`src/rtl/spi_register_slave.sv`:
```
// SPI responder with a byte-wide register file: 16-bit frames {rw, addr[6:0], data[7:0]}, MSB first.
// Pin edge to action is 3 clocks; no backpressure, the master owns the link timing.
module spi_register_slave #(
   parameter int NUM_REGS = 16
) (
   input  logic       i_clock,
   input  logic       i_reset,
   input  logic       i_sen,
   input  logic       i_sck,
   input  logic       i_sdat,
   output logic       o_sout,
   output logic       o_wrStrobe,
   output logic [6:0] o_wrAddress,
   output logic [7:0] o_wrData,
   output logic       o_rdStrobe,
   output logic       o_frameError
);

   localparam int         IDX_W      = (NUM_REGS > 1) ? $clog2(NUM_REGS) : 1;
   localparam logic [7:0] NUM_REGS_B = 8'(NUM_REGS);

   typedef enum logic [1:0] {IDLE, SHIFT, HOLD} state_t;

   state_t      state, state_nxt;
   logic [2:0]  sen_sync, sck_sync;
   logic [1:0]  sdat_sync;
   logic        sen_rise, sen_fall, sck_rise, sck_fall, sdat_s;
   logic [3:0]  bit_cnt;
   logic [14:0] shreg;
   logic [6:0]  tx;
   logic        rd_active;
   logic [7:0]  regs [NUM_REGS];
   logic        sck_take, load_rd, commit, abort, tx_shift;
   logic [6:0]  rd_addr, wr_addr;
   logic [7:0]  wr_data, rd_val;

   // Bits [1:0] synchronise, bit [2] is the previous value for edge detection.
   // Clearing them to 0 on reset means a frame cut by reset restarts only after sen goes high then low.
   always_ff @(posedge i_clock) begin
      if (i_reset) begin
         sen_sync  <= '0;
         sck_sync  <= '0;
         sdat_sync <= '0;
      end else begin
         sen_sync  <= {sen_sync[1:0], i_sen};
         sck_sync  <= {sck_sync[1:0], i_sck};
         sdat_sync <= {sdat_sync[0], i_sdat};
      end
   end

   assign sen_rise = sen_sync[1] & ~sen_sync[2];
   assign sen_fall = ~sen_sync[1] & sen_sync[2];
   assign sck_rise = sck_sync[1] & ~sck_sync[2];
   assign sck_fall = ~sck_sync[1] & sck_sync[2];
   assign sdat_s   = sdat_sync[1];

   // Fields are taken with the bit arriving this cycle appended to the shift register.
   assign rd_addr = {shreg[5:0], sdat_s};
   assign wr_addr = shreg[13:7];
   assign wr_data = {shreg[6:0], sdat_s};

   always_comb begin
      rd_val = 8'h00;
      if ({1'b0, rd_addr} < NUM_REGS_B)
         rd_val = regs[rd_addr[IDX_W-1:0]];
   end

   always_ff @(posedge i_clock) begin
      if (i_reset)
         state <= IDLE;
      else
         state <= state_nxt;
   end

   always_comb begin
      state_nxt = state;
      case (state)
         IDLE:    if (sen_fall) state_nxt = SHIFT;
         SHIFT: begin
            if (sen_rise)
               state_nxt = IDLE;
            else if (sck_rise && bit_cnt == 4'd15)
               state_nxt = HOLD;
         end
         HOLD:    if (sen_rise) state_nxt = IDLE;
         default: state_nxt = IDLE;
      endcase
   end

   // A sen rise masks any sck edge seen in the same cycle.
   always_comb begin
      sck_take = 1'b0;
      load_rd  = 1'b0;
      commit   = 1'b0;
      abort    = 1'b0;
      tx_shift = 1'b0;
      if (state == SHIFT) begin
         if (sen_rise) begin
            abort = 1'b1;
         end else begin
            if (sck_rise) begin
               sck_take = 1'b1;
               load_rd  = (bit_cnt == 4'd7) && shreg[6];
               commit   = (bit_cnt == 4'd15) && !shreg[14] && ({1'b0, wr_addr} < NUM_REGS_B);
            end
            tx_shift = sck_fall && rd_active;
         end
      end
   end

   always_ff @(posedge i_clock) begin
      if (i_reset) begin
         bit_cnt      <= '0;
         shreg        <= '0;
         tx           <= '0;
         rd_active    <= 1'b0;
         o_sout       <= 1'b0;
         o_wrStrobe   <= 1'b0;
         o_wrAddress  <= '0;
         o_wrData     <= '0;
         o_rdStrobe   <= 1'b0;
         o_frameError <= 1'b0;
         for (int i = 0; i < NUM_REGS; i++)
            regs[i] <= 8'h00;
      end else begin
         o_wrStrobe   <= commit;
         o_rdStrobe   <= load_rd;
         o_frameError <= abort;
         if (state == IDLE && sen_fall)
            bit_cnt <= '0;
         if (sck_take) begin
            shreg   <= {shreg[13:0], sdat_s};
            bit_cnt <= bit_cnt + 4'd1;
         end
         if (commit) begin
            regs[wr_addr[IDX_W-1:0]] <= wr_data;
            o_wrAddress              <= wr_addr;
            o_wrData                 <= wr_data;
         end
         // tx holds the bits still to be sent; o_sout carries the current one.
         if (state_nxt != SHIFT) begin
            rd_active <= 1'b0;
            tx        <= '0;
            o_sout    <= 1'b0;
         end else if (load_rd) begin
            rd_active <= 1'b1;
            tx        <= rd_val[6:0];
            o_sout    <= rd_val[7];
         end else if (tx_shift) begin
            tx     <= {tx[5:0], 1'b0};
            o_sout <= tx[6];
         end
      end
   end

endmodule

```
`config.mk`:
```
export PLATFORM = asap7
export DESIGN_NAME = spi_register_slave
export DESIGN_NICKNAME = d
export VERILOG_FILES = /design/src/rtl/spi_register_slave.sv
export SDC_FILE = /design/constraint.sdc
export NUM_CORES = 1
export LEC_CHECK = 0
export BUFFER_PORTS_ARGS = -buffer_cell BUFx2_ASAP7_75t_R
export CORE_ASPECT_RATIO = 1.1
export CORE_UTILIZATION = 67
export CORNER = WC
export DETAILED_ROUTE_END_ITERATION = 16
export GPL_ROUTABILITY_DRIVEN = 0
export PLACE_DENSITY = 0.87
export SLEW_MARGIN = 20
export SYNTH_ARGS = -nofsm -noshare
export SYNTH_HDL_FRONTEND = slang
export SYNTH_SLANG_ARGS = --single-unit
export TNS_END_PERCENT = 10
```
`constraint.sdc`:
```
# times in ps, capacitances in fF
create_clock -name i_clock -period 620 [get_ports i_clock]
set_input_delay 124 -clock i_clock [delete_from_list [all_inputs] [get_ports i_clock]]
set_output_delay 124 -clock i_clock [all_outputs]
set_load 10 [all_outputs]
```
* Word-level counts from Yosys, hierarchy flattened
Memory sizes are Yosys's and may differ from the RTL's.
Index checks and enable logic that the tools add are counted.
** Word-level totals
- Flip-flop bits (word level) :: 56
- Latch bits :: 0
- RAM bits :: 128
- Memory bits (read-only) :: 0
- Input bits :: 5
- Output and inout bits :: 19
- Word-level logic and storage cells :: 77
- Memories :: 1
** Memories
- regs :: depth 16, bits a word 8, rd ports 1, clocked after memory_dff 0, wr ports 16, line 32 : logic [7:0] regs [NUM_REGS];
** Cells by class
- Add/sub/neg operators :: 1
- Multipliers :: 0
- Div/mod/pow operators :: 0
- Order comparisons :: 2
- Equal/unequal tests :: 5
- Shift-type cells :: 0
- Multiplexer cells :: 32
- Bitwise logic cells :: 9
- Reduce and logical (&&, ||, !) cells :: 13
** Operator list (number)
- two-way mux 1 bit :: 20
- two-way mux 8 bit :: 2
- < comparator 7 x 5 -> 1 bit, second input constant :: 2
- two-way mux 7 bit :: 2
- two-way mux 4 bit :: 3
- two-way mux 2 bit :: 4
- OR reduction 8 bit :: 1
- logical AND 1 bit :: 6
- one-hot mux 2 bit (3 select lines) :: 1
- NOT 1 bit :: 5
- adder 4 x 1 -> 4 bit, second input constant :: 1
- bitwise AND 1 bit :: 4
- == test 4 x 3 -> 1 bit, second input constant :: 1
- == test 4 bit, second input constant :: 1
- nonzero test 2 bit :: 2
- OR reduction 2 bit :: 2
- == test 2 x 1 -> 1 bit, second input constant :: 1
- == test 2 bit, second input constant :: 1
- logical NOT 2 bit :: 1
- != test 2 x 1 -> 1 bit, second input constant :: 1
- logical NOT 1 bit :: 1

* Logic depth before layout (Yosys ltp)
- Depth in word-level cells :: 11
- Depth in mapped cells :: 9
- Depth with buffers taken out :: 6

* Least setup slack after synthesis
OpenSTA, ideal clock, no wires.
- Path kind :: register -> register
- From :: register state[0]
- To :: register tx[2]
- Library setup time :: 28.3 ps
- Arrival time :: 394.9 ps
- Data required time :: 591.7 ps
- Setup slack :: 196.9 ps
- Stages on the path, launching flop included :: 8
- Buffers on the path :: 1
- Period minus slack after synthesis :: 423.1 ps
- Path through :: DFFHQNx1 -> INVx2 -> OA211x2 -> BUFx6f -> AND5x2 -> AND4x2 -> AND4x1 -> OA21x2
** Between the ends
- Longest elaborated chain between the ends :: 5
- Elaborated cells on any way between the ends :: 14
- Those cells by class :: eq/ne (3); mux (8); reduce/logical (3)
** Ends and longest elaborated chain
- start, declared :: line 24 : state_t state, state_nxt;
- start signal, assigned :: line 72 : state <= state_nxt;
- two-way mux 2 bit :: line 82 : else if (sck_rise && bit_cnt == 4'd15)
- two-way mux 2 bit :: line 80 : if (sen_rise)
- one-hot mux 2 bit (3 select lines) :: line 77 : case (state)
- != test 2 x 1 -> 1 bit :: line 141 : if (state_nxt != SHIFT) begin
- OR reduction 2 bit (no source line)
- end signal, assigned :: line 147 : tx <= rd_val[6:0];
- end signal, assigned :: line 150 : tx <= {tx[5:0], 1'b0};
- end, declared :: line 30 : logic [6:0] tx;
Parallel ways exist; a longest one is shown, timed or not.
A chain may end at the register's enable or synchronous reset.

* Worst setup path after layout
- From :: register sdat_sync[1]
- To :: register tx[1]
** Between the ends
- Longest elaborated chain between the ends :: 3
- Elaborated cells on any way between the ends :: 4
- Those cells by class :: order compare (1); mux (2); memory (1)
** Ends and longest elaborated chain
- start, declared :: line 26 : logic [1:0] sdat_sync;
- start signal, assigned :: line 47 : sdat_sync <= {sdat_sync[0], i_sdat};
- < comparator 7 x 5 -> 1 bit / memory (16 x 8 bit) (equally long branches)
- two-way mux 8 bit (*) :: line 64 : if ({1'b0, rd_addr} < NUM_REGS_B)
- two-way mux 7 bit (*) :: line 145 : end else if (load_rd) begin
Mark *: on every way between the ends. The rest lies on a longest branch, timed or not.

==> metrics.md <==
| Metric | Value |
|---|---|
| Critical path launch point type | `flip-flop` |
| Post-DP HPWL | `1670 µm` |
| Vias in the first global route | `just under 8000` |
| Largest net degree at the start of global routing | `approximately 110` |
| Clk root buf | `BUFx4` |
| Switching part of the total power | `roughly 23%` |
| Clk sinks | `between 150 and 200` |
| Synth warn | `1` |
| Initial DRC count | `between 300 and 400` |
| Setup Crit Path Kind | `reg2reg` |
| Power density over cell area | `slightly above 4000 mW/mm²` |
| Total grt overflow | `0` |
| Layout area overhead | `3.78%` |
| Buf/Inv on CP | `2` |
| Area of the core | `between 150 and 200 µm²` |
| Worst slew margin | `-3.03%` |
| Crit path arrival time | `about 660 ps` |
| Clock network fraction of design power | `46.1%` |
| Final worst path period share | `a little under nine tenths` |
| Unique masters post-synth | `30` |
| Port bufs | `23` |
| CTS Buffer Depth | `2` |
| Final setup viols | `0` |
| Setup Skew | `~11 ps` |
| Max incr delay on CP | `between 100 and 150 ps` |
| Drt wl/cell | `2.45 µm` |
| Total number of vias | `8798` |
| Failing checks | `max-slew violations` |
| Combinational power share | `3.3%` |
| # rows | `53` |
| P_leak | `1840 nW` |
| Post-layout min period | `~540 ps` |
| Tot Pwr | `between 0.5 and 0.6 mW` |
| CTS resizes | `0` |
| Kind of end point of the critical path | `flip-flop` |
| # placed instances | `~1000` |
| Nets | `roughly 940` |
| HP Class | `in2reg` |
| Post-Syn Nets | `~1000` |
| Post-Syn Area | `between 100 and 150 µm²` |
| Critical path required time | `approximately 740 ps` |
| Sw power | `between 0.1 and 0.15 mW` |
| MaxCap Viol Count | `0` |
| Final hold viol count | `0` |
| DRT Pass-1 Iters | `4` |
| Seq pwr share | `approximately half` |
| RSZ-0062 raised after global routing | `false` |
| Largest delay share family, worst path | `compound AO/OA/AOI/OAI gates` |
| Syn avg cell area | `0.130 µm²` |
| Final wirelength | `2590 µm` |
| Final Non-Filler Cells | `1057` |
| CTS tree | `built` |
| First-pass GRT wire length | `4020 µm` |
| Post-CTS setup repair buffer count | `0` |
| Vias per cell | `between 8 and 9` |
| Pins Over Slew Limit | `46` |
| H-tree depth | `4` |
| Int Pwr | `~0.42 mW` |
| Max Fclk | `between 1500 and 2000 MHz` |
| Drt drc | `0` |
| Cells after Synth | `about 1000` |
| Max stage delay cell, worst path | `DFFHQNx3` |
| Worst slew pin tran | `between 300 and 400 ps` |
| CP max FO | `41` |
| Synthesized flop and latch total | `approximately 180` |
| Die W | `~15 µm` |
| Clk slew on worst S/H paths | `about 30 ps` |
| ANT cells | `0` |
| Setup TNS | `0 ps` |
| Most frequent CP cell | `OA21x2` |
| All-layer global routing usage | `12.5%` |
| CP cell instances | `BUFx6f, BUFx24, OA211x2, OR3x1, AND3x1, OA21x2, OA21x2` |
| Die area | `253 µm²` |
| IO Count | `24` |
| Maximum vdd drop | `0.00195 V` |
| Seq/Total Area, Yosys | `around two fifths` |
| Share of layout cells above drive strength 1 | `between 20% and 30%` |
| Initial Utilization | `about two thirds` |
| TritonCTS buffer count | `17` |
| Clock latency on the worst-skew pair | `around 130 ps` |
| CTS Hold Bufs | `0` |
| Status | `finished with violations` |
| DRT antenna net count | `0` |
| Die Height | `roughly 17 µm` |
[cells in the mapped netlist (all sizes together)]
cell type	count	share of area (%)
AND2	17	1.1
AND3	20	2.3
AND4	14	1.2
AND5	1	0.23
AO21	19	1.3
AO221	1	0.11
AO33	6	0.68
AOI21	2	0.18
AOI211	3	0.41
AOI22	4	0.45
AOI221	4	0.63
BUF	112	6.9
DFFHQN	184	41
INV	100	3.4
NAND2	99	6.7
NAND3	1	0.23
NOR2	9	0.61
NOR3	1	0.23
OA21	12	0.95
OA211	82	7.4
OAI21	129	12
OR2	2	0.14
OR3	156	11
OR4	16	1.3
[cell type report]
cell class / count / area [µm²]
Multi-Input combinational cell: 598 / 62.5
Fill cell: 911 / 54.9
Sequential cell: 184 / 53.8
Clock buffer: 20 / 4.68
Inverter: 100 / 4.49
Timing Repair Buffer: 37 / 3.32
Tap cell: 106 / 3.09
Clock inverter: 12 / 2.61
[path summary, 6_finish.rpt]
check	start	end	slack, ps	depth (start not counted)
hold reg to reg	sck_sync[0]	sck_sync[1]	66	1
setup / recovery	sdat_sync[1]	tx[1]	85	7
setup reg to reg	sdat_sync[1]	tx[1]	85	7
hold / removal	i_sdat	sdat_sync[0]	20	2
[worst reg2reg max path, stage by stage, from the launching register on]
cell and delay, ps:
DFFHQNx3 118, BUFx6f 59, BUFx24 89, OA211x2 105, OR3x1 49, AND3x1 34
OA21x2 38, OA21x2 36
[layer usage]
metal	up-vias	track usage, %	wire (µm)
M7	-	0	0
M6	0	0	0
M5	3	3.54	73
M4	81	2.26	277
M3	614	25.8	1350
M2	4813	28.9	895
M1	3287	-	-
[kinds of logic (layout without fill, tap and decap cells)]
kind of cell	after synthesis	count (layout)	synth area share, %
compound gates	262	262	23.7
buf+inv	212	169	10.3
flops	184	184	41.4
simple gates	336	336	24.6
[power groups by stage]
stage               registers [mW]  clock network, mW  logic [mW]
detailed placement           0.289                  0      0.0177
floorplan                    0.288                  0      0.0176
finish                       0.278              0.254      0.0184
CTS                          0.279              0.254      0.0178
global route                 0.278              0.264      0.0191
global placement             0.289                  0      0.0177
[through the flow]
step / hold slack, ps / setup slack (ps) / area (µm²) / utilization [%]
floorplan: 71.7 / 197 / 130 / -
global placement: 71.8 / 137 / 127 / 66.9
detailed placement: 72.1 / 132 / 127 / 66.9
CTS: 20.7 / 119 / 134 / 70.8
global route: 15.3 / 90.1 / 134 / 71.0
finish: 20.4 / 84.8 / 134 / 71.0
[state kept, by name, summed over array words and instances, names as in the netlist]
register      flops
o_wrData          8
o_rdStrobe        1
sen_sync          3
o_wrAddress       7
sck_sync          3
o_wrStrobe        1
o_sout            1
regs            128
rd_active         1
shreg            15
bit_cnt           4
o_frameError      1
sdat_sync         2
state             2
tx                7
[cells in the final DEF, fill, tap and decap left out, types with 5 or more instances in the layout]
master / instances
OAI21x1: 129
DFFHQNx2: 5
BUFx2: 32
INVx2: 6
DFFHQNx1: 178
AND4x2: 6
OA21x2: 12
AND2x2: 17
OR4x1: 16
INVx1: 93
AND4x1: 8
NAND2x1: 99
AO21x1: 19
AND3x1: 9
BUFx10: 16
NOR2x1: 9
AND3x4: 11
OA211x2: 82
AO33x2: 6
OR3x1: 156
No activity file was read; power rests on OpenSTA's default activity.
